The PDK used here is ASAP7 with modified .lib files: the timing, capacitance and power values were changed, while the .lef, .gds and wire RC files are unchanged. All results below are for the modified .lib, and differ from what the original PDK gives.

**src/rtl/adc_trigger_pkg.sv**
```systemverilog
// adc_trigger_seq shared types: mode and FSM encodings,
// plus the minimum usable trigger period.
package adc_trigger_pkg;

   typedef enum logic [1:0] {
      OFF   = 2'd0,
      CONT  = 2'd1,
      BURST = 2'd2,
      RSVD  = 2'd3
   } mode_e;

   typedef enum logic {
      IDLE = 1'b0,
      RUN  = 1'b1
   } state_e;

   localparam int MIN_PERIOD = 2;

endpackage

```
**src/rtl/adc_trigger_sync.sv**
```systemverilog
// Two-flop synchronizer plus registered rising-edge detect
// for the external sync input (ADC_TRIGGER_EXT_SYNC_EN builds).
module adc_trigger_sync
   import adc_trigger_pkg::*;
(
   input  logic clk,
   input  logic reset,
   input  logic async_in,
   output logic pulse
);

   logic s1;
   logic s2;
   logic s3;

   // metastability stages, edge history and one-cycle edge pulse
   always_ff @(posedge clk) begin
      if (reset) begin
         s1    <= 1'b0;
         s2    <= 1'b0;
         s3    <= 1'b0;
         pulse <= 1'b0;
      end else begin
         s1    <= async_in;
         s2    <= s1;
         s3    <= s2;
         pulse <= s2 & ~s3;
      end
   end

endmodule

```
**src/rtl/adc_trigger_seq.sv**
```systemverilog
// ADC trigger sequencer: continuous or burst trigger pulse train.
// Optional ext_sync start input when ADC_TRIGGER_EXT_SYNC_EN is defined.
module adc_trigger_seq
   import adc_trigger_pkg::*;
#(
   parameter int DIV_WIDTH = 32,
   parameter int CNT_WIDTH = 16,
   parameter int PULSE_LEN = 1
) (
   input  logic                 clk,
   input  logic                 reset,
   input  logic [DIV_WIDTH-1:0] divider,
   input  logic [1:0]           mode,
   input  logic [CNT_WIDTH-1:0] burst_len,
   input  logic                 start,
   input  logic                 stop,
   output logic                 trigger,
   output logic                 busy,
   output logic                 done,
   output logic [CNT_WIDTH-1:0] trig_count
`ifdef ADC_TRIGGER_EXT_SYNC_EN
   ,
   input  logic                 ext_sync
`endif
);

   state_e               state;
   state_e               state_nx;
   mode_e                mode_q;
   logic [DIV_WIDTH-1:0] div_q;
   logic [CNT_WIDTH-1:0] len_q;
   logic [DIV_WIDTH-1:0] phase;
   logic [DIV_WIDTH-1:0] phase_nx;
   logic [DIV_WIDTH-1:0] period;
   logic [DIV_WIDTH-1:0] p_m1;
   logic [DIV_WIDTH-1:0] hi;
   logic [DIV_WIDTH-1:0] ph_wrap;
   logic [CNT_WIDTH-1:0] cnt_nx;
   logic                 trig_nx;
   logic                 done_nx;
   logic                 go;
   logic                 accept;
   logic                 zero_burst;
   logic                 burst_end;

`ifdef ADC_TRIGGER_EXT_SYNC_EN
   logic sync_pulse;

   adc_trigger_sync u_sync (
      .clk      (clk),
      .reset    (reset),
      .async_in (ext_sync),
      .pulse    (sync_pulse)
   );

   assign go = start | sync_pulse;
`else
   assign go = start;
`endif

   assign accept = (state == IDLE) & go & ~stop &
                   ((mode == CONT) | (mode == BURST));
   assign zero_burst = accept & (mode == BURST) &
                       (burst_len == '0);

   assign period = (div_q < DIV_WIDTH'(MIN_PERIOD)) ?
                   DIV_WIDTH'(MIN_PERIOD) : div_q;
   assign p_m1 = period - DIV_WIDTH'(1);
   assign hi = (DIV_WIDTH'(PULSE_LEN) < p_m1) ?
               DIV_WIDTH'(PULSE_LEN) : p_m1;
   assign ph_wrap = (phase == p_m1) ?
                    '0 : phase + DIV_WIDTH'(1);

   // leave one cycle early so done lands on the last period cycle
   assign burst_end = (state == RUN) & (mode_q == BURST) &
                      (trig_count == len_q) &
                      (phase == period - DIV_WIDTH'(2));

   assign busy = (state == RUN);

   // state register
   always_ff @(posedge clk) begin
      if (reset) state <= IDLE;
      else       state <= state_nx;
   end

   // next-state logic
   always_comb begin
      state_nx = state;
      unique case (state)
         IDLE: if (accept && !zero_burst) state_nx = RUN;
         RUN:  if (stop || burst_end)     state_nx = IDLE;
         default: state_nx = IDLE;
      endcase
   end

   // next values of the registered outputs and phase counter
   always_comb begin
      phase_nx = '0;
      trig_nx  = 1'b0;
      done_nx  = 1'b0;
      cnt_nx   = trig_count;
      unique case (state)
         IDLE: begin
            if (accept) begin
               if (zero_burst) begin
                  cnt_nx  = '0;
                  done_nx = 1'b1;
               end else begin
                  cnt_nx  = CNT_WIDTH'(1);
                  trig_nx = 1'b1;
               end
            end
         end
         RUN: begin
            if (stop) begin
               trig_nx = 1'b0;
            end else if (burst_end) begin
               done_nx = 1'b1;
            end else begin
               phase_nx = ph_wrap;
               trig_nx  = (ph_wrap < hi);
               if (ph_wrap == '0)
                  cnt_nx = trig_count + CNT_WIDTH'(1);
            end
         end
         default: ;
      endcase
   end

   // output, phase and latched configuration registers
   always_ff @(posedge clk) begin
      if (reset) begin
         phase      <= '0;
         trigger    <= 1'b0;
         done       <= 1'b0;
         trig_count <= '0;
         div_q      <= '0;
         mode_q     <= OFF;
         len_q      <= '0;
      end else begin
         phase      <= phase_nx;
         trigger    <= trig_nx;
         done       <= done_nx;
         trig_count <= cnt_nx;
         if (accept) begin
            div_q  <= divider;
            mode_q <= mode_e'(mode);
            len_q  <= burst_len;
         end
      end
   end

endmodule

```
**config.mk**
```make
export PLATFORM = asap7
export DESIGN_NAME = adc_trigger_seq
export DESIGN_NICKNAME = d
export VERILOG_FILES = /design/src/rtl/adc_trigger_pkg.sv /design/src/rtl/adc_trigger_sync.sv /design/src/rtl/adc_trigger_seq.sv
export SDC_FILE = /design/constraint.sdc
export NUM_CORES = 1
export LEC_CHECK = 0
export BC_NLDM_LIB_FILES = /design/modified/asap7sc7p5t_AO_RVT_FF_nldm_211120.lib /design/modified/asap7sc7p5t_INVBUF_RVT_FF_nldm_220122.lib /design/modified/asap7sc7p5t_OA_RVT_FF_nldm_211120.lib /design/modified/asap7sc7p5t_SIMPLE_RVT_FF_nldm_211120.lib /design/modified/asap7sc7p5t_SEQ_RVT_FF_nldm_220123.lib
export BUFFER_PORTS_ARGS = -buffer_cell BUFx2_ASAP7_75t_R
export CAP_MARGIN = 20
export CORE_ASPECT_RATIO = 0.9
export CORE_MARGIN = 1.5
export CORE_UTILIZATION = 40
export CORNER = BC
export CTS_CLUSTER_SIZE = 40
export DETAILED_ROUTE_END_ITERATION = 6
export PLACE_DENSITY = 0.56
export SLEW_MARGIN = 20
export SYNTH_ARGS = -nofsm -noshare
export SYNTH_HDL_FRONTEND = slang
export SYNTH_SLANG_ARGS = --single-unit
```
**constraint.sdc**
```tcl
# times in ps, capacitances in fF
create_clock -name clk -period 590 [get_ports clk]
set_clock_uncertainty 5 [all_clocks]
set_input_delay 118 -clock clk [delete_from_list [all_inputs] [get_ports clk]]
set_output_delay 118 -clock clk [all_outputs]
set_load 1 [all_outputs]
```
**asap7_excerpts/config.mk**
```make
# Some lines of asap7/config.mk
# A value set with ?= is a default, which the design's own settings replace.
export DONT_USE_CELLS          = *x1p*_ASAP7* *xp*_ASAP7*
export DONT_USE_CELLS          += SDF* ICG*
export MIN_ROUTING_LAYER       ?= M2
export MIN_CLK_ROUTING_LAYER   ?= M4
export MAX_ROUTING_LAYER       ?= M7
```
**asap7_excerpts/tech.lef**
```lef
# Some lines of asap7/lef/asap7_tech_1x_201209.lef
LAYER M1
  TYPE ROUTING ;
  DIRECTION VERTICAL ;
  PITCH 0.036 ;
  WIDTH 0.018 ;
END M1
LAYER M2
  TYPE ROUTING ;
  DIRECTION HORIZONTAL ;
  WIDTH 0.018 ;
  PITCH 0.045 0.036 ;
END M2
LAYER M3
  TYPE ROUTING ;
  DIRECTION VERTICAL ;
  PITCH 0.036 ;
  WIDTH 0.018 ;
END M3
LAYER M4
  TYPE ROUTING ;
  DIRECTION HORIZONTAL ;
  PITCH 0.048 ;
  WIDTH 0.024 ;
END M4
LAYER M5
  TYPE ROUTING ;
  DIRECTION VERTICAL ;
  PITCH 0.048 ;
  WIDTH 0.024 ;
END M5
LAYER M6
  TYPE ROUTING ;
  DIRECTION HORIZONTAL ;
  PITCH 0.064 ;
  WIDTH 0.032 ;
END M6
LAYER M7
  TYPE ROUTING ;
  DIRECTION VERTICAL ;
  PITCH 0.064 ;
  WIDTH 0.032 ;
  TYPE ROUTING ;
  DIRECTION VERTICAL ;
END M7
# Some lines of asap7/lef/asap7sc7p5t_28_R_1x_220121a.lef
SITE asap7sc7p5t
  CLASS CORE ;
  SIZE 0.054 BY 0.270 ;
END asap7sc7p5t
```
**asap7_excerpts/setRC.tcl**
```tcl
# Some lines of asap7/setRC.tcl
# kohm/um and fF/um, for estimates until the routed wires are extracted.
set_layer_rc -layer M2 -resistance 4.62311E-02 -capacitance 1.84542E-01
set_layer_rc -layer M3 -resistance 3.63251E-02 -capacitance 1.53955E-01
set_layer_rc -layer M4 -resistance 2.03083E-02 -capacitance 1.89434E-01
set_layer_rc -layer M5 -resistance 1.93005E-02 -capacitance 1.71593E-01
set_layer_rc -layer M6 -resistance 1.18619E-02 -capacitance 1.76146E-01
set_layer_rc -layer M7 -resistance 1.25311E-02 -capacitance 1.47030E-01
set_wire_rc -signal -resistance 3.23151E-02 -capacitance 1.73323E-01
set_wire_rc -clock -resistance 5.13971E-02 -capacitance 1.44549E-01
```
**asap7_excerpts/modified/cells.lib**
```liberty
/* modified .lib: these are not the original PDK's values */
/* An excerpt, not the whole library; the values are the modified ones that the flow read. It holds,
   for a selection of cell families, the type with the most total area after synthesis of the first
   run. It also covers part of the worst setup path after layout of the first run. Delay tables are
   given for some arcs of that path, cut to the rows and columns near its slews and loads. Where
   several tables fit an arc's edges, the slowest sets its delay; tables that set no delay on this
   path are left out. Further tables are examples, with their first few index points only. Units and
   nominal conditions, the same in each file, are given once. Everything else is left out. */
/* /design/modified/asap7sc7p5t_AO_RVT_FF_nldm_211120.lib (modified) */
library (asap7sc7p5t_AO_RVT_FF_nldm_211120) {
  delay_model : table_lookup;
  capacitive_load_unit (1,ff);
  leakage_power_unit : "1pW";
  time_unit : "1ps";
  voltage_unit : "1V";
  input_threshold_pct_fall : 50;
  input_threshold_pct_rise : 50;
  nom_voltage : 0.77;
  output_threshold_pct_fall : 50;
  output_threshold_pct_rise : 50;
  slew_lower_threshold_pct_fall : 10;
  slew_lower_threshold_pct_rise : 10;
  slew_upper_threshold_pct_fall : 90;
  slew_upper_threshold_pct_rise : 90;
  lu_table_template (delay_template_7x7_x1) {
    variable_1 : input_net_transition;
    variable_2 : total_output_net_capacitance;
  }
  cell (AO21x1_ASAP7_75t_R) {
    area : 0.08748;
    leakage_power () {
      value : 68.8927;
    }
    pin (Y) {
      direction : output;
      function : "(A1 * A2) + (B)";
    }
    pin (A1) {
      direction : input;
      capacitance : 0.644808;
    }
    pin (A2) {
      direction : input;
      capacitance : 0.65954;
    }
    pin (B) {
      direction : input;
      capacitance : 0.659842;
    }
  }
  cell (AO32x1_ASAP7_75t_R) {
    area : 0.11664;
    pin (Y) {
      direction : output;
      function : "(A1 * A2 * A3) + (B1 * B2)";
      timing () {
        related_pin : "A3";
        timing_sense : positive_unate;
        timing_type : combinational;
        when : "(A1 * A2 * B1 * !B2)";
        cell_fall (delay_template_7x7_x1) {
          index_1 ("20, 40");
          index_2 ("5.76, 11.52");
          values ( \
            "58.0746, 78.1894", \
            "64.4213, 84.5499" \
          );
        }
      }
    }
    pin (A1) {
      direction : input;
      capacitance : 0.57817;
    }
    pin (A2) {
      direction : input;
      capacitance : 0.488526;
    }
    pin (A3) {
      direction : input;
      capacitance : 0.538146;
    }
    pin (B1) {
      direction : input;
      capacitance : 0.505345;
    }
    pin (B2) {
      direction : input;
      capacitance : 0.460813;
    }
  }
}
/* /design/modified/asap7sc7p5t_INVBUF_RVT_FF_nldm_220122.lib (modified) */
library (asap7sc7p5t_INVBUF_RVT_FF_nldm_211120) {
  lu_table_template (delay_template_7x7_x1) {
    variable_1 : input_net_transition;
    variable_2 : total_output_net_capacitance;
  }
  cell (BUFx2_ASAP7_75t_R) {
    area : 0.0729;
    leakage_power () {
      value : 40.0102;
    }
    pin (Y) {
      direction : output;
      function : "A";
    }
    pin (A) {
      direction : input;
      capacitance : 0.542419;
    }
  }
  cell (BUFx3_ASAP7_75t_R) {
    area : 0.08748;
    pin (Y) {
      direction : output;
      function : "A";
      timing () {
        related_pin : "A";
        timing_sense : positive_unate;
        timing_type : combinational;
        cell_fall (delay_template_7x7_x1) {
          index_1 ("40, 80");
          index_2 ("2.88, 5.76, 11.52");
          values ( \
            "36.8777, 41.3855, 49.1878", \
            "47.3796, 52.1441, 60.1293" \
          );
        }
      }
    }
    pin (A) {
      direction : input;
      capacitance : 0.651902;
    }
  }
  cell (INVx1_ASAP7_75t_R) {
    area : 0.04374;
    leakage_power () {
      value : 19.5697;
    }
    pin (Y) {
      direction : output;
      function : "!A";
      timing () {
        related_pin : "A";
        timing_sense : negative_unate;
        timing_type : combinational;
        cell_rise (delay_template_7x7_x1) {
          index_1 ("5, 10, 20");
          index_2 ("0.72, 1.44, 2.88");
          values ( \
            "7.10432, 9.80565, 15.0953", \
            "9.12604, 12.1059, 17.3717", \
            "11.9871, 15.9453, 22.1825" \
          );
        }
      }
    }
    pin (A) {
      direction : input;
      capacitance : 0.499113;
    }
  }
}
/* /design/modified/asap7sc7p5t_OA_RVT_FF_nldm_211120.lib (modified) */
library (asap7sc7p5t_OA_RVT_FF_nldm_211120) {
  lu_table_template (delay_template_7x7_x1) {
    variable_1 : input_net_transition;
    variable_2 : total_output_net_capacitance;
  }
  power_lut_template (power_template_7x7_x1) {
    variable_1 : input_transition_time;
    variable_2 : total_output_net_capacitance;
  }
  cell (OA211x2_ASAP7_75t_R) {
    area : 0.11664;
    leakage_power () {
      value : 68.1194;
    }
    pin (Y) {
      direction : output;
      function : "(A1 * B * C) + (A2 * B * C)";
      internal_power () {
        related_pin : "C";
        when : "(!A1 * A2 * B)";
        rise_power (power_template_7x7_x1) {
          index_1 ("5, 10");
          index_2 ("1.44, 2.88, 5.76");
          values ( \
            "0.239452, 0.245712, 0.255347", \
            "0.237232, 0.24328, 0.252997" \
          );
        }
      }
    }
    pin (A1) {
      direction : input;
      capacitance : 0.541166;
    }
    pin (A2) {
      direction : input;
      capacitance : 0.570419;
    }
    pin (B) {
      direction : input;
      capacitance : 0.437017;
    }
    pin (C) {
      direction : input;
      capacitance : 0.447261;
    }
  }
  cell (OAI21x1_ASAP7_75t_R) {
    area : 0.11664;
    pin (Y) {
      direction : output;
      function : "(!A1 * !A2) + (!B)";
      timing () {
        related_pin : "A2";
        timing_sense : negative_unate;
        timing_type : combinational;
        cell_rise (delay_template_7x7_x1) {
          index_1 ("5, 10");
          index_2 ("0.72, 1.44, 2.88");
          values ( \
            "7.85116, 9.78541, 13.5899", \
            "9.06085, 11.0225, 14.8439" \
          );
        }
      }
    }
    pin (A1) {
      direction : input;
      capacitance : 1.23921;
    }
    pin (A2) {
      direction : input;
      capacitance : 1.07892;
    }
    pin (B) {
      direction : input;
      capacitance : 1.37889;
    }
  }
}
/* /design/modified/asap7sc7p5t_SIMPLE_RVT_FF_nldm_211120.lib (modified) */
library (asap7sc7p5t_SIMPLE_RVT_FF_nldm_250407) {
  lu_table_template (delay_template_7x7) {
    variable_1 : input_net_transition;
    variable_2 : total_output_net_capacitance;
  }
  power_lut_template (power_template_7x7) {
    variable_1 : input_transition_time;
    variable_2 : total_output_net_capacitance;
  }
  cell (AND3x1_ASAP7_75t_R) {
    area : 0.08748;
    cell_leakage_power : 30.9515;
    leakage_power () {
      value : 30.9515;
    }
    pin (Y) {
      direction : output;
      function : "(A * B * C)";
    }
    pin (A) {
      direction : input;
      capacitance : 0.463859;
    }
    pin (B) {
      direction : input;
      capacitance : 0.434837;
    }
    pin (C) {
      direction : input;
      capacitance : 0.458246;
    }
  }
  cell (AND5x1_ASAP7_75t_R) {
    area : 0.11664;
    pin (Y) {
      direction : output;
      function : "(A * B * C * D * E)";
      timing () {
        related_pin : "D";
        timing_sense : positive_unate;
        timing_type : combinational;
        cell_rise (delay_template_7x7) {
          index_1 ("40, 80, 160, 320");
          index_2 ("5.76, 11.52");
          values ( \
            "65.9764, 88.3299", \
            "70.2663, 92.8543", \
            "76.4046, 99.2102", \
            "84.8781, 108.041" \
          );
        }
      }
    }
    pin (A) {
      direction : input;
      capacitance : 0.401705;
    }
    pin (B) {
      direction : input;
      capacitance : 0.369938;
    }
    pin (C) {
      direction : input;
      capacitance : 0.368934;
    }
    pin (D) {
      direction : input;
      capacitance : 0.368706;
    }
    pin (E) {
      direction : input;
      capacitance : 0.397888;
    }
  }
  cell (NAND2x1_ASAP7_75t_R) {
    area : 0.08748;
    cell_leakage_power : 34.3207;
    leakage_power () {
      value : 34.3207;
    }
    pin (Y) {
      direction : output;
      function : "(!A) + (!B)";
    }
    pin (A) {
      direction : input;
      capacitance : 1.19767;
    }
    pin (B) {
      direction : input;
      capacitance : 1.19941;
    }
  }
  cell (NAND3x2_ASAP7_75t_R) {
    area : 0.2916;
    pin (Y) {
      direction : output;
      function : "(!A) + (!B) + (!C)";
      timing () {
        related_pin : "C";
        timing_sense : negative_unate;
        timing_type : combinational;
        cell_rise (delay_template_7x7) {
          index_1 ("20, 40, 80, 160");
          index_2 ("5.76, 11.52");
          values ( \
            "35.8597, 48.6249", \
            "46.6881, 59.9176", \
            "63.1258, 80.0651", \
            "87.3396, 109.551" \
          );
        }
      }
    }
    pin (A) {
      direction : input;
      capacitance : 3.20912;
    }
    pin (B) {
      direction : input;
      capacitance : 3.13124;
    }
    pin (C) {
      direction : input;
      capacitance : 2.9052;
    }
  }
  cell (NOR2x1_ASAP7_75t_R) {
    area : 0.08748;
    cell_leakage_power : 23.3952;
    leakage_power () {
      value : 23.3952;
    }
    pin (Y) {
      direction : output;
      function : "(!A * !B)";
      timing () {
        related_pin : "A";
        timing_sense : negative_unate;
        timing_type : combinational;
        cell_rise (delay_template_7x7) {
          index_1 ("5, 10, 20");
          index_2 ("0.72, 1.44");
          values ( \
            "8.44325, 10.794", \
            "9.95984, 12.3856", \
            "11.9137, 14.8059" \
          );
        }
      }
    }
    pin (A) {
      direction : input;
      capacitance : 0.81708;
    }
    pin (B) {
      direction : input;
      capacitance : 0.828143;
    }
  }
  cell (OR3x1_ASAP7_75t_R) {
    area : 0.08748;
    cell_leakage_power : 71.3506;
    leakage_power () {
      value : 71.3506;
    }
    pin (Y) {
      direction : output;
      function : "(A) + (B) + (C)";
    }
    pin (A) {
      direction : input;
      capacitance : 0.660232;
    }
    pin (B) {
      direction : input;
      capacitance : 0.619319;
    }
    pin (C) {
      direction : input;
      capacitance : 0.652731;
    }
  }
  cell (OR4x1_ASAP7_75t_R) {
    area : 0.10206;
    pin (Y) {
      direction : output;
      function : "(A) + (B) + (C) + (D)";
      timing () {
        related_pin : "B";
        timing_sense : positive_unate;
        timing_type : combinational;
        cell_fall (delay_template_7x7) {
          index_1 ("10, 20, 40");
          index_2 ("2.88, 5.76, 11.52");
          values ( \
            "32.5849, 40.5841, 54.8442", \
            "34.7417, 42.749, 57.0161", \
            "38.8147, 46.9304, 61.2237" \
          );
        }
      }
    }
    pin (A) {
      direction : input;
      capacitance : 0.663499;
    }
    pin (B) {
      direction : input;
      capacitance : 0.619781;
    }
    pin (C) {
      direction : input;
      capacitance : 0.618457;
    }
    pin (D) {
      direction : input;
      capacitance : 0.636747;
    }
  }
  cell (XNOR2x2_ASAP7_75t_R) {
    area : 0.16038;
    cell_leakage_power : 129.667;
    leakage_power () {
      value : 129.667;
    }
    pin (Y) {
      direction : output;
      function : "(A * B) + (!A * !B)";
      timing () {
        related_pin : "B";
        timing_sense : negative_unate;
        timing_type : combinational;
        when : "!A";
        cell_fall (delay_template_7x7) {
          index_1 ("20, 40");
          index_2 ("1.44, 2.88, 5.76");
          values ( \
            "38.7386, 42.3658, 48.3298", \
            "42.4386, 46.0326, 51.9453" \
          );
        }
      }
      internal_power () {
        related_pin : "B";
        rise_power (power_template_7x7) {
          index_1 ("5, 10, 20");
          index_2 ("1.44, 2.88, 5.76");
          values ( \
            "0.999383, 1.01515, 1.02854", \
            "0.989836, 1.00466, 1.01887", \
            "0.984048, 0.999172, 1.01351" \
          );
        }
      }
    }
    pin (A) {
      direction : input;
      capacitance : 1.14717;
    }
    pin (B) {
      direction : input;
      capacitance : 1.0752;
    }
  }
}
/* /design/modified/asap7sc7p5t_SEQ_RVT_FF_nldm_220123.lib (modified) */
library (asap7sc7p5t_SEQ_RVT_FF_nldm_220123) {
  lu_table_template (delay_template_7x7) {
    variable_1 : input_net_transition;
    variable_2 : total_output_net_capacitance;
  }
  power_lut_template (passive_power_template_7x1) {
    variable_1 : input_transition_time;
  }
  cell (DFFHQNx1_ASAP7_75t_R) {
    area : 0.2916;
    leakage_power () {
      value : 134.121;
    }
    pin (QN) {
      direction : output;
      function : "IQN";
      timing () {
        related_pin : "CLK";
        timing_sense : non_unate;
        timing_type : rising_edge;
        cell_fall (delay_template_7x7) {
          index_1 ("20, 40");
          index_2 ("1.44, 2.88, 5.76");
          values ( \
            "57.2473, 65.501, 78.1735", \
            "62.8546, 71.1065, 83.7787" \
          );
        }
      }
    }
    pin (CLK) {
      direction : input;
      capacitance : 0.52201;
      internal_power () {
        when : "(!D * !QN)";
        fall_power (passive_power_template_7x1) {
          index_1 ("5, 10");
          values ( \
            "0.82483, 0.818172" \
          );
        }
      }
    }
    pin (D) {
      direction : input;
      capacitance : 0.62135;
    }
    ff (IQN,IQNN) {
      clocked_on : "CLK";
      next_state : "!D";
    }
  }
}
```
(results with the modified .lib)
# Use of the excerpt's cells after synthesis of the first run

Cells by type:

| cell             | number | area of all instances (µm²) |
|---|---|---|
| DFFHQNx1         | 101    | 29.452 |
| XNOR2x2          | 50     | 8.019 |
| OA211x2          | 60     | 6.998 |
| NAND2x1          | 64     | 5.599 |
| AND3x1           | 56     | 4.899 |
| AO21x1           | 49     | 4.287 |
| BUFx2            | 40     | 2.916 |
| OAI21x1          | 25     | 2.916 |
| INVx1            | 65     | 2.843 |
| OR3x1            | 31     | 2.712 |
| OR4x1            | 19     | 1.939 |
| AND5x1           | 16     | 1.866 |
| NOR2x1           | 20     | 1.750 |
| BUFx3            | 10     | 0.875 |
| NAND3x2          | 2      | 0.583 |
| AO32x1           | 2      | 0.233 |
| other types (28) | 222    | 27.512 |
| all cells        | 832    | 105.399 |

# Slew, load and delay along the final worst setup path of the first run

Loads are pin plus wire capacitance. Wire resistance can move a delay away from a plain table lookup.

Path kind: register -> register
Clock arrival at the launching flip-flop: 83.3 ps

Arcs:

| cell     | pins    | transitions | input wire delay (ps) | input transition (ps) | fanout | load capacitance (fF) | arc delay (ps) |
|---|---|---|---|---|---|---|---|
| DFFHQNx1 | CLK->QN | rise->fall  | 0.0                   | 38.7                  | 3      | 2.83                  | 70.3 |
| AND3x1   | C->Y    | fall->fall  | 0.1                   | 35.4                  | 2      | 1.24                  | 28.7 |
| AND3x1   | B->Y    | fall->fall  | 0.1                   | 13.0                  | 6      | 10.14                 | 48.4 |
| NAND3x2  | C->Y    | fall->rise  | 2.1                   | 78.3                  | 12     | 8.52                  | 70.2 |
| AND5x1   | D->Y    | rise->rise  | 0.6                   | 80.1                  | 1      | 1.13                  | 52.1 |
| XNOR2x2  | B->Y    | rise->fall  | 0.1                   | 21.6                  | 1      | 0.75                  | 37.3 |
| OR4x1    | D->Y    | fall->fall  | 0.0                   | 9.5                   | 1      | 0.81                  | 26.8 |
| OR5x1    | A->Y    | fall->fall  | 0.1                   | 10.3                  | 1      | 1.33                  | 28.8 |
| OR4x1    | B->Y    | fall->fall  | 0.2                   | 14.9                  | 4      | 4.91                  | 38.6 |
| AO32x1   | A3->Y   | fall->fall  | 1.3                   | 33.4                  | 6      | 6.57                  | 64.8 |
| BUFx3    | A->Y    | fall->fall  | 0.5                   | 57.6                  | 11     | 9.02                  | 49.3 |
| OA21x2   | A2->Y   | fall->fall  | 3.2                   | 34.7                  | 1      | 1.18                  | 25.0 |
| OAI21x1  | A2->Y   | fall->rise  | 0.1                   | 9.5                   | 1      | 0.69                  | 8.8 |

Arrival: 640.9 ps
Data required time: 655.8 ps
Setup slack: 14.9 ps

(results with the modified .lib)
==> impl_metrics.env, run 1 <==
export IMPL_cp_slowest_cell="DFFHQNx1"
export IMPL_regToRegSetupSlack_ps=15
export IMPL_power_density_mw_per_mm2=6259
export IMPL_gr_total_overflow=0
export IMPL_nNetsFinal=954
export IMPL_critPathBufInv=1
export IMPL_cts_tree="done"
export IMPL_numClockSinks=101
export IMPL_synth_cell_types=44
export IMPL_cp_start_kind="register"
export IMPL_criticalPathCategory="register to register"
export IMPL_avgSynthCellArea_um2=0.1267
export IMPL_drv_slew=0
export IMPL_cts_setup_buffers=0
export IMPL_synth_comb_area_leader="simple AND/OR/NAND/NOR gates"
export IMPL_period_needed_ps=575.1
export IMPL_gp_congestion=0.6117
export IMPL_synth_compound_area_share_pct=20.56
export IMPL_drt_iter0_drc=162
export IMPL_cts_buffers=9
export IMPL_timing_final_ws_setup_ps=14.95
export IMPL_ys_flop_type="DFFHQNx1"
export IMPL_dp_hpwl_mm=1.958
export IMPL_grt_first_pass_wirelength_mm=3.895
export IMPL_hp_start="divider[22]"
export IMPL_antenna_left=0
export IMPL_pre_cts_slack_ps=15.59
export IMPL_m3_length_mm=1.125
export IMPL_yosys_warnings=1
export IMPL_worstReg2RegEnd="trig_count[10]$_SDFFE_PP0P_"
export IMPL_synth_xor_area_share_pct=14.23
export IMPL_arrival_ps=641
export IMPL_reg2reg_from="div_q[30]$_SDFFE_PP0P_"
export IMPL_wirelength_mm=2.582
export IMPL_antenna_cells=0
export IMPL_initial_core_util_pct=40.85
export IMPL_cp_end_kind="register"
export IMPL_die_area_um2=370.0
export IMPL_clkLatencyLatePin_ps=87
export IMPL_portBuffers=72
export IMPL_htreeDepth=3
export IMPL_die_w_um=20.11
export IMPL_first_pass_iters=4
export IMPL_clockBufferDepth=2
export IMPL_critPathTopFamily="simple AND/OR/NAND/NOR gates"
export IMPL_die_height_um=18.40
export IMPL_grtUsageTotal_pct=8.220
export IMPL_fmax_mhz=1739
export IMPL_num_io_pins=73
export IMPL_ctsResizeCount=0
export IMPL_m2_length_mm=1.176
export IMPL_synth_seq_area_share_pct=27.94
export IMPL_detail_route_wl_per_cell_um=2.539
export IMPL_cp_required_ps=656
export IMPL_synthSimpleGateAreaFrac_pct=29.26
export IMPL_vias_per_cell=7.869
export IMPL_min_to="div_q[22]$_SDFFE_PP0P_"
export IMPL_synth_seq_cells=101
export IMPL_hold_class="input port to register"
export IMPL_fin_crit_sh_pct=97.47
export IMPL_finalSetupViolCount=0
export IMPL_rows=56
export IMPL_crit_fanout=12
export IMPL_cts_root_buf="BUFx4"
export IMPL_netlist_instances=832
export IMPL_leakage_nw=55.57
export IMPL_async_reset_ff_share_pct=0
export IMPL_slowest_delay_ps=70
export IMPL_worst_pin_slew_ps=148.1
export IMPL_status="finished clean"
export IMPL_grt_pass1_vias=7149
export IMPL_rsz0062_at_grt="false"
export IMPL_drv_cap=0
export IMPL_final_layout_size_suffix_gt1_share_pct=40.99
export IMPL_synth_fa_ha_area_share_pct=0
export IMPL_ff2ff_path_depth=12
export IMPL_coreArea_um2=258.0
export IMPL_syn_area_um2=105.4
export IMPL_area_growth_syn_to_layout_pct=9.545
export IMPL_fin_setup_tns_ps=0
export IMPL_hold_viol_final=0
export IMPL_hold_depth=2
export IMPL_postCtsHoldBufs=0
export IMPL_wl_m4_um=202
export IMPL_synthesis_nets=886
export IMPL_ir_drop_uv=1754
export IMPL_drc=0
export IMPL_vias=8003
export IMPL_relSlewSlack_pct=53.71
export IMPL_cp_num_cells=12
export IMPL_grt_max_degree=44
export IMPL_crit_chain="AND3x1, AND3x1, NAND3x2, AND5x1, XNOR2x2, OR4x1, OR5x1, OR4x1, AO32x1, BUFx3, OA21x2, OAI21x1"
export IMPL_clk_pin_slew_ps=40
## sequential cells by signal (all words and copies together) (netlist names)
name and flops:
busy 1, done 1, div_q 32, trigger 1
trig_count 16, phase 32, len_q 16, mode_q 2
## cells by family after synthesis
family,Yosys count
AOI/OAI and AO/OA,191
xor gates and xnor gates,93
buffers and inverters,127
DFF,101
and+or+nand+nor,320
## worst reg2reg max path: stages, from the launching register on
cell      delay, ps
DFFHQNx1         70
AND3x1           29
AND3x1           49
NAND3x2          72
AND5x1           53
XNOR2x2          37
OR4x1            27
OR5x1            29
OR4x1            39
AO32x1           66
BUFx3            50
OA21x2           28
OAI21x1           9
## synthesized netlist by cell type, drive strengths merged, types with 10 or more instances
library cell / n / area share [%]
AND2: 37 / 3.1
AND3: 57 / 4.7
AND4: 37 / 3.6
AND5: 16 / 1.8
AO21: 49 / 4.1
AOI21: 10 / 1.1
BUF: 62 / 5.3
DFFHQN: 101 / 28
INV: 65 / 2.7
NAND2: 64 / 5.3
NOR2: 21 / 1.8
OA21: 24 / 2.3
OA211: 60 / 6.6
OAI21: 25 / 2.8
OR2: 13 / 1.1
OR3: 31 / 2.6
OR4: 19 / 1.8
OR5: 15 / 1.7
XNOR2: 55 / 8.4
XOR2: 38 / 5.8
## power breakdown
| part | internal (mW) | total [mW] | switching [mW] |
|---|---|---|---|
| Sequential | 0.305 | 0.312 | 0.00696 |
| Combinational | 0.133 | 0.257 | 0.124 |
| Clock | 0.0518 | 0.154 | 0.102 |
| Total | 0.490 | 0.723 | 0.233 |
## how the worst max path moves through the flow
stage,startpoint,endpoint,slack [ps]
6_report,div_q[30]$_SDFFE_PP0P_,trig_count[10]$_SDFFE_PP0P_,15
5_1_grt,div_q[30]$_SDFFE_PP0P_,trig_count[12]$_SDFFE_PP0P_,2
4_1_cts,div_q[7]$_SDFFE_PP0P_,trig_count[10]$_SDFFE_PP0P_,4
3_5_place_dp,div_q[7]$_SDFFE_PP0P_,trig_count[11]$_SDFFE_PP0P_,16
3_3_place_gp,div_q[7]$_SDFFE_PP0P_,trig_count[11]$_SDFFE_PP0P_,21
2_1_floorplan,div_q[14]$_SDFFE_PP0P_,trig_count[1]$_SDFFE_PP0P_,38
## stage by stage
step	power, mW	hold WS (ps)	util (%)	cell area (um^2)	cells
floorplan	0.5421	49.19	-	105.4	832
global placement	0.5760	52.12	43.61	112.5	1000
detailed placement	0.5748	51.81	43.61	112.5	1000
CTS	0.7214	41.90	44.63	115.1	1016
global route	0.7434	38.10	44.75	115.5	1017
finish	0.7226	44.47	44.75	115.5	1017
## cell usage in the layout, fill, tap and decap left out, types with 2 or more instances in the layout
master        instances
DFFHQNx1            101
BUFx2                72
INVx1                65
NAND2x1              63
OA211x2              60
AND3x1               56
XNOR2x2              50
AO21x1               49
BUFx3                44
XOR2x2               37
AND4x1               36
AND2x2               36
OR3x1                31
OAI21x1              25
OA21x2               24
NOR2x1               20
OR4x1                18
AND5x1               16
OR5x1                15
OR2x2                13
AOI21x1              10
BUFx4                 9
NAND3x1               7
XNOR2x1               5
AO31x2                4
AO221x1               4
NAND3x2               3
OAI22x1               3
CKINVDCx6p67          3
AO22x1                2
AOI211x1              2
AO32x1                2
INVx3                 2
BUFx6f                2
## metal layers
layer | share of wire (%) | global-route usage, %
M2 | 46 | 21.10
M3 | 44 | 14.81
M4 | 7.8 | 2.263
M5 | 3.0 | 2.019
M6 | 0 | 0
M7 | 0 | 0
## final cells by class
cell class / instances / area, um^2
clock buffers: 9 / 0.9185
clock inverters: 7 / 1.706
fillers: 1341 / 142.5
inverters: 65 / 2.843
multi-input cells: 605 / 67.88
flip-flops and latches: 101 / 29.45
well taps: 112 / 3.266
repair buffers: 118 / 9.390
No activity file was read; power rests on OpenSTA's default activity.
==> run 2, diff against run 1 <==
--- a/config.mk
+++ b/config.mk
@@ -14,7 +14,8 @@
 export CORNER = BC
 export CTS_CLUSTER_SIZE = 40
 export DETAILED_ROUTE_END_ITERATION = 6
-export PLACE_DENSITY = 0.56
+export GPL_TIMING_DRIVEN = 0
+export PLACE_DENSITY = 0.57
 export SLEW_MARGIN = 20
 export SYNTH_ARGS = -nofsm -noshare
 export SYNTH_HDL_FRONTEND = slang
==> constraint.sdc (replaced) <==
# times in ps, capacitances in fF
create_clock -name clk -period 700 [get_ports clk]
set_clock_uncertainty 5 [all_clocks]
set_input_delay 140 -clock clk [delete_from_list [all_inputs] [get_ports clk]]
set_output_delay 140 -clock clk [all_outputs]
set_load 1 [all_outputs]
(results with the modified .lib)
==> impl_metrics.env, run 2 (synthesis gave the netlist of run 1 again) <==
export IMPL_die_area_um2=370.0
export IMPL_cp_startpoint="div_q[13]$_SDFFE_PP0P_"
export IMPL_cts_root_buf="BUFx4"
export IMPL_nNetsFinal=969
export IMPL_reg2reg_from="div_q[13]$_SDFFE_PP0P_"
export IMPL_crit_fanout=10
export IMPL_finalSetupViolCount=0
export IMPL_leakage_nw=55.79
export IMPL_coreArea_um2=258.0
export IMPL_cts_tree="done"
export IMPL_antenna_left=0
export IMPL_htreeDepth=3
export IMPL_grt_pass1_vias=7007
export IMPL_wirelength_mm=2.638
export IMPL_power_density_mw_per_mm2=5278
export IMPL_hold_class="register to register"
export IMPL_relSlewSlack_pct=68.07
export IMPL_cts_buffers=9
export IMPL_grt_max_degree=19
export IMPL_p_sw_share_pct=31.84
export IMPL_p_int_mw=0.4193
export IMPL_postCtsHoldBufs=0
export IMPL_p_clk_share_pct=21.6
export IMPL_area_growth_syn_to_layout_pct=10.58
export IMPL_p_seq_share_pct=43.1
export IMPL_final_layout_size_suffix_gt1_share_pct=41.63
export IMPL_first_pass_iters=3
export IMPL_hold_viol_final=0
export IMPL_numClockSinks=101
export IMPL_portBuffers=72
export IMPL_die_height_um=18.40
export IMPL_fin_crit_sh_pct=86.64
export IMPL_ctsResizeCount=0
export IMPL_ir_drop_uv=1280
export IMPL_drv_cap=0
export IMPL_placed_area_um2=113.9
export IMPL_vias=7908
export IMPL_clockBufferDepth=2
export IMPL_p_sw_mw=0.1959
export IMPL_rows=56
export IMPL_clk_pin_slew_ps=40
export IMPL_gr_total_overflow=0
export IMPL_detail_route_wl_per_cell_um=2.556
export IMPL_fin_util_pct=45.17
export IMPL_drv_slew=0
export IMPL_share_comb_of_total_power_pct=35.3
export IMPL_grt_first_pass_wirelength_mm=3.956
export IMPL_cp_endpoint="trig_count[13]$_SDFFE_PP0P_"
export IMPL_antenna_cells=0
export IMPL_fillers=1385
export IMPL_layout_commonest_cell="BUFx2"
export IMPL_top_regs="div_q x32, phase x32"
export IMPL_ff2ff_path_depth=15
export IMPL_drt_iter0_drc=166
export IMPL_regToRegSetupSlack_ps=93
export IMPL_rsz0062_at_grt="false"
export IMPL_dp_hpwl_mm=2.049
export IMPL_final_cell_mix="112 x BUFx2, 101 x DFFHQNx1, 65 x INVx1"
export IMPL_fin_setup_tns_ps=0
export IMPL_die_w_um=20.11
export IMPL_fmax_mhz=1649
export IMPL_arrival_ps=673
export IMPL_cp_required_ps=766
export IMPL_status="finished clean"
export IMPL_whs_ps=54.90
export IMPL_cp_start_kind="register"
export IMPL_initial_core_util_pct=40.85
export IMPL_drc=0
export IMPL_criticalPathCategory="register to register"
export IMPL_worstReg2RegEnd="trig_count[13]$_SDFFE_PP0P_"
export IMPL_cts_setup_buffers=0
export IMPL_gp_congestion=0.6024
export IMPL_clkLatencyLatePin_ps=88
export IMPL_fin_area_um2=116.6
export IMPL_cp_end_kind="register"
export IMPL_worst_pin_slew_ps=102.2
export IMPL_vias_per_cell=7.663
export IMPL_grtUsageTotal_pct=8.428
export IMPL_period_needed_ps=606.5
export IMPL_num_io_pins=73
[run 2: how the worst min path moves through the flow]
stage / end / cells past startpoint / from / slack (ps)
final: trig_count[13]$_SDFFE_PP0P_ / 1 / trig_count[13]$_SDFFE_PP0P_ / 55
after global routing: trig_count[13]$_SDFFE_PP0P_ / 1 / trig_count[13]$_SDFFE_PP0P_ / 56
after CTS: trig_count[13]$_SDFFE_PP0P_ / 1 / trig_count[13]$_SDFFE_PP0P_ / 55
after detailed placement: trig_count[13]$_SDFFE_PP0P_ / 1 / trig_count[13]$_SDFFE_PP0P_ / 52
after global placement: trig_count[13]$_SDFFE_PP0P_ / 1 / trig_count[13]$_SDFFE_PP0P_ / 52
after floorplan: trig_count[8]$_SDFFE_PP0P_ / 1 / trig_count[8]$_SDFFE_PP0P_ / 49
[run 2: power by group through the flow]
stage          clock network (mW)  logic [mW]  registers, mW
2_1_floorplan                   0       0.184          0.273
3_3_place_gp                    0       0.215          0.275
3_5_place_dp                    0       0.215          0.275
4_1_cts                     0.135       0.215          0.265
5_1_grt                     0.141       0.224          0.266
6_report                    0.133       0.217          0.265
[run 2: area by class of cell]
class	count	area, um^2	share of cell area (%)
clock inverter	6	1.604	1.376
inverter	65	2.843	2.439
clock buffer	10	1.035	0.8882
multi-input combinational	604	67.51	57.92
tap	112	3.266	2.802
sequential	101	29.45	25.27
buffer	62	5.599	4.804
timing repair buffer	72	5.249	4.503
[run 2: metrics by stage]
stage / setup slack (ps) / total power [mW] / instances
2_1_floorplan: 148.4 / 0.4569 / 832
3_3_place_gp: 108.0 / 0.4899 / 1016
3_5_place_dp: 108.3 / 0.4891 / 1016
4_1_cts: 98.55 / 0.6154 / 1032
5_1_grt: 80.86 / 0.6318 / 1032
6_report: 93.49 / 0.6152 / 1032
[run 2: worst max-delay path, cell delays in order, from the launching register on]
cell and delay, ps:
DFFHQNx1 84, AND4x1 40, BUFx2 36, AND4x1 39
BUFx6f 32, AO31x2 46, XNOR2x2 42, AO21x1 23
OR5x1 33, OR5x1 33, OR4x1 39, AO32x1 44
BUFx6f 30, BUFx12f 28, OA21x2 20, OAI21x1 9
[run 2: routing by layer]
| layer | wire length (um) | share of wire (%) | track usage, % |
|---|---|---|---|
| M7 | 0 | 0 | 0 |
| M6 | 0 | 0 | 0 |
| M5 | 65 | 2.5 | 1.900 |
| M4 | 179 | 6.8 | 2.180 |
| M3 | 1244 | 47 | 16.63 |
| M2 | 1148 | 44 | 20.22 |
==> run 3, diff against run 2 <==
--- a/config.mk
+++ b/config.mk
@@ -15,6 +15,7 @@
 export CTS_CLUSTER_SIZE = 40
 export DETAILED_ROUTE_END_ITERATION = 6
 export GPL_TIMING_DRIVEN = 0
+export MAX_ROUTING_LAYER = M5
 export PLACE_DENSITY = 0.57
 export SLEW_MARGIN = 20
 export SYNTH_ARGS = -nofsm -noshare
==> constraint.sdc (replaced) <==
# times in ps, capacitances in fF
create_clock -name clk -period 568 [get_ports clk]
set_clock_uncertainty 5 [all_clocks]
set_input_delay 113.6 -clock clk [delete_from_list [all_inputs] [get_ports clk]]
set_output_delay 113.6 -clock clk [all_outputs]
set_load 1 [all_outputs]
(results with the modified .lib)
==> impl_metrics.env, run 3 (synthesis gave the netlist of run 1 again) <==
export IMPL_nNetsFinal=1000
export IMPL_first_pass_iters=4
export IMPL_grt_first_pass_wirelength_mm=4.081
export IMPL_fin_setup_tns_ps=0
export IMPL_area_growth_syn_to_layout_pct=14.19
export IMPL_num_io_pins=73
export IMPL_initial_core_util_pct=40.85
export IMPL_min_to="div_q[13]$_SDFFE_PP0P_"
export IMPL_antenna_cells=0
export IMPL_arrival_ps=627
export IMPL_p_sw_share_pct=31.57
export IMPL_fin_crit_sh_pct=98.82
export IMPL_gp_congestion=0.6741
export IMPL_drv_cap=0
export IMPL_cp_slowest_cell="DFFHQNx1"
export IMPL_hp_start="divider[13]"
export IMPL_worstReg2RegEnd="trig_count[6]$_SDFFE_PP0P_"
export IMPL_finalSetupViolCount=0
export IMPL_layout_commonest_cell="BUFx2"
export IMPL_cp_required_ps=633
export IMPL_drt_iter0_drc=207
export IMPL_rows=56
export IMPL_fillers=1390
export IMPL_drc=0
export IMPL_clk_pin_slew_ps=39
export IMPL_cts_root_buf="BUFx4"
export IMPL_use_m3_pct=17.16
export IMPL_criticalPathCategory="register to register"
export IMPL_hold_viol_final=0
export IMPL_relSlewSlack_pct=67.84
export IMPL_critPathTopFamily="simple AND/OR/NAND/NOR gates"
export IMPL_dp_hpwl_mm=2.049
export IMPL_cp_start_kind="register"
export IMPL_layout_cells_non_filler=1063
export IMPL_p_seq_share_pct=41.7
export IMPL_portBuffers=72
export IMPL_gr_total_overflow=0
export IMPL_hold_class="input port to register"
export IMPL_drv_slew=0
export IMPL_period_needed_ps=561.3
export IMPL_postCtsHoldBufs=0
export IMPL_wirelength_mm=2.746
export IMPL_final_cell_mix="108 x BUFx2, 94 x DFFHQNx1, 65 x INVx1"
export IMPL_die_height_um=18.40
export IMPL_crit_fanout=10
export IMPL_leakage_nw=58.36
export IMPL_cts_buffers=9
export IMPL_crit_chain="BUFx6f, AND3x1, BUFx6f, AND4x1, BUFx6f, NAND3x2, BUFx6f, NAND3x1, AND4x1, AND5x1, AND5x1, AO22x2, NAND2x2, BUFx6f, OR5x1, OAI21x1"
export IMPL_top_regs="div_q x32, phase x32"
export IMPL_p_sw_mw=0.2465
export IMPL_busiest_layer="M2"
export IMPL_clockBufferDepth=2
export IMPL_m4_usage_pct=2.274
export IMPL_p_int_mw=0.5343
export IMPL_cts_tree="done"
export IMPL_rsz0062_at_grt="false"
export IMPL_fmax_mhz=1782
export IMPL_cp_common_cell="BUFx6f"
export IMPL_vias_per_cell=7.654
export IMPL_vias=8136
export IMPL_regToRegSetupSlack_ps=7
export IMPL_worst_pin_slew_ps=102.9
export IMPL_htreeDepth=3
export IMPL_reg2reg_from="div_q[8]$_SDFFE_PP0P_"
export IMPL_detail_route_wl_per_cell_um=2.583
export IMPL_cp_end_kind="register"
export IMPL_die_area_um2=370.0
export IMPL_grtUsagem2_pct=21.20
export IMPL_hold_depth=2
export IMPL_die_w_um=20.11
export IMPL_clkLatencyLatePin_ps=87
export IMPL_ff2ff_path_depth=16
export IMPL_final_layout_size_suffix_gt1_share_pct=45.01
export IMPL_grt_pass1_vias=7214
export IMPL_status="finished clean"
export IMPL_coreArea_um2=258.0
export IMPL_share_comb_of_total_power_pct=37.4
export IMPL_place_inst=1016
export IMPL_ir_drop_uv=1582
export IMPL_numClockSinks=101
export IMPL_p_clk_share_pct=20.9
export IMPL_power_density_mw_per_mm2=6488
export IMPL_critPathBufInv=5
export IMPL_grt_max_degree=19
export IMPL_antenna_left=0
export IMPL_grtUsageTotal_pct=11.39
export IMPL_slowest_delay_ps=63
## run 3: timing repair
item                                    CTS  global route
endpoints found under the setup margin   46            42
cloned                                    3             1
setup buffers                            24             7
gates resized for setup                  22             9
pin swaps                                 6             5
## run 3: through the flow
step / power (mW) / utilization (%) / hold WS, ps / area, um^2 / worst slack (ps)
floorplan: 0.5631 / - / 49.19 / 105.4 / 16.43
global placement: 0.6037 / 44.15 / 51.96 / 113.9 / -24.12
detailed placement: 0.6028 / 44.15 / 51.90 / 113.9 / -23.87
CTS: 0.7776 / 46.29 / 34.78 / 119.4 / 0.4121
global route: 0.8030 / 46.65 / 30.52 / 120.4 / 0.3687
finish: 0.7808 / 46.65 / 38.41 / 120.4 / 6.686
## run 3: routing by layer
metal / vias up / routed length, um
M4: 52 / 187
M1: 3178 / -
M2: 4503 / 1191
M6: 0 / 0
M3: 403 / 1304
M5: 0 / 62
M7: - / 0
## run 3: worst reg2reg max path, stage delays in order (launching register included)
cell	delay [ps]
DFFHQNx1	63
BUFx6f	24
AND3x1	28
BUFx6f	23
AND4x1	35
BUFx6f	30
NAND3x2	22
BUFx6f	37
NAND3x1	18
AND4x1	35
AND5x1	48
AND5x1	44
AO22x2	39
NAND2x2	19
BUFx6f	31
OR5x1	37
OAI21x1	8
## run 3: cell type report
type | instances | area (um^2) | area share (%)
clock inverter | 6 | 1.604 | 1.333
buffer | 59 | 5.803 | 4.821
sequential | 101 | 29.55 | 24.55
inverter | 65 | 2.843 | 2.362
multi-input combinational | 605 | 68.03 | 56.52
tap | 112 | 3.266 | 2.714
timing repair buffer | 105 | 8.223 | 6.832
clock buffer | 10 | 1.035 | 0.8601
## run 3: worst max path at each step
stage          depth (start not counted)  slack [ps]                          end                   start
2_1_floorplan                         15          16   trig_count[1]$_SDFFE_PP0P_  div_q[14]$_SDFFE_PP0P_
3_3_place_gp                          15         -24  trig_count[10]$_SDFFE_PP0P_  div_q[14]$_SDFFE_PP0P_
3_5_place_dp                          15         -24  trig_count[10]$_SDFFE_PP0P_  div_q[12]$_SDFFE_PP0P_
4_1_cts                               16         0.4  trig_count[13]$_SDFFE_PP0P_   div_q[8]$_SDFFE_PP0P_
5_1_grt                               18         0.4  trig_count[12]$_SDFFE_PP0P_   div_q[8]$_SDFFE_PP0P_
6_report                              16           7   trig_count[6]$_SDFFE_PP0P_   div_q[8]$_SDFFE_PP0P_
## run 3: power by group through the flow
stage / logic (mW) / clock network (mW) / registers, mW
after floorplan: 0.227 / 0 / 0.336
after detailed placement: 0.264 / 0 / 0.338
after global placement: 0.265 / 0 / 0.339
after CTS: 0.286 / 0.166 / 0.326
after global routing: 0.302 / 0.174 / 0.327
final: 0.292 / 0.163 / 0.326
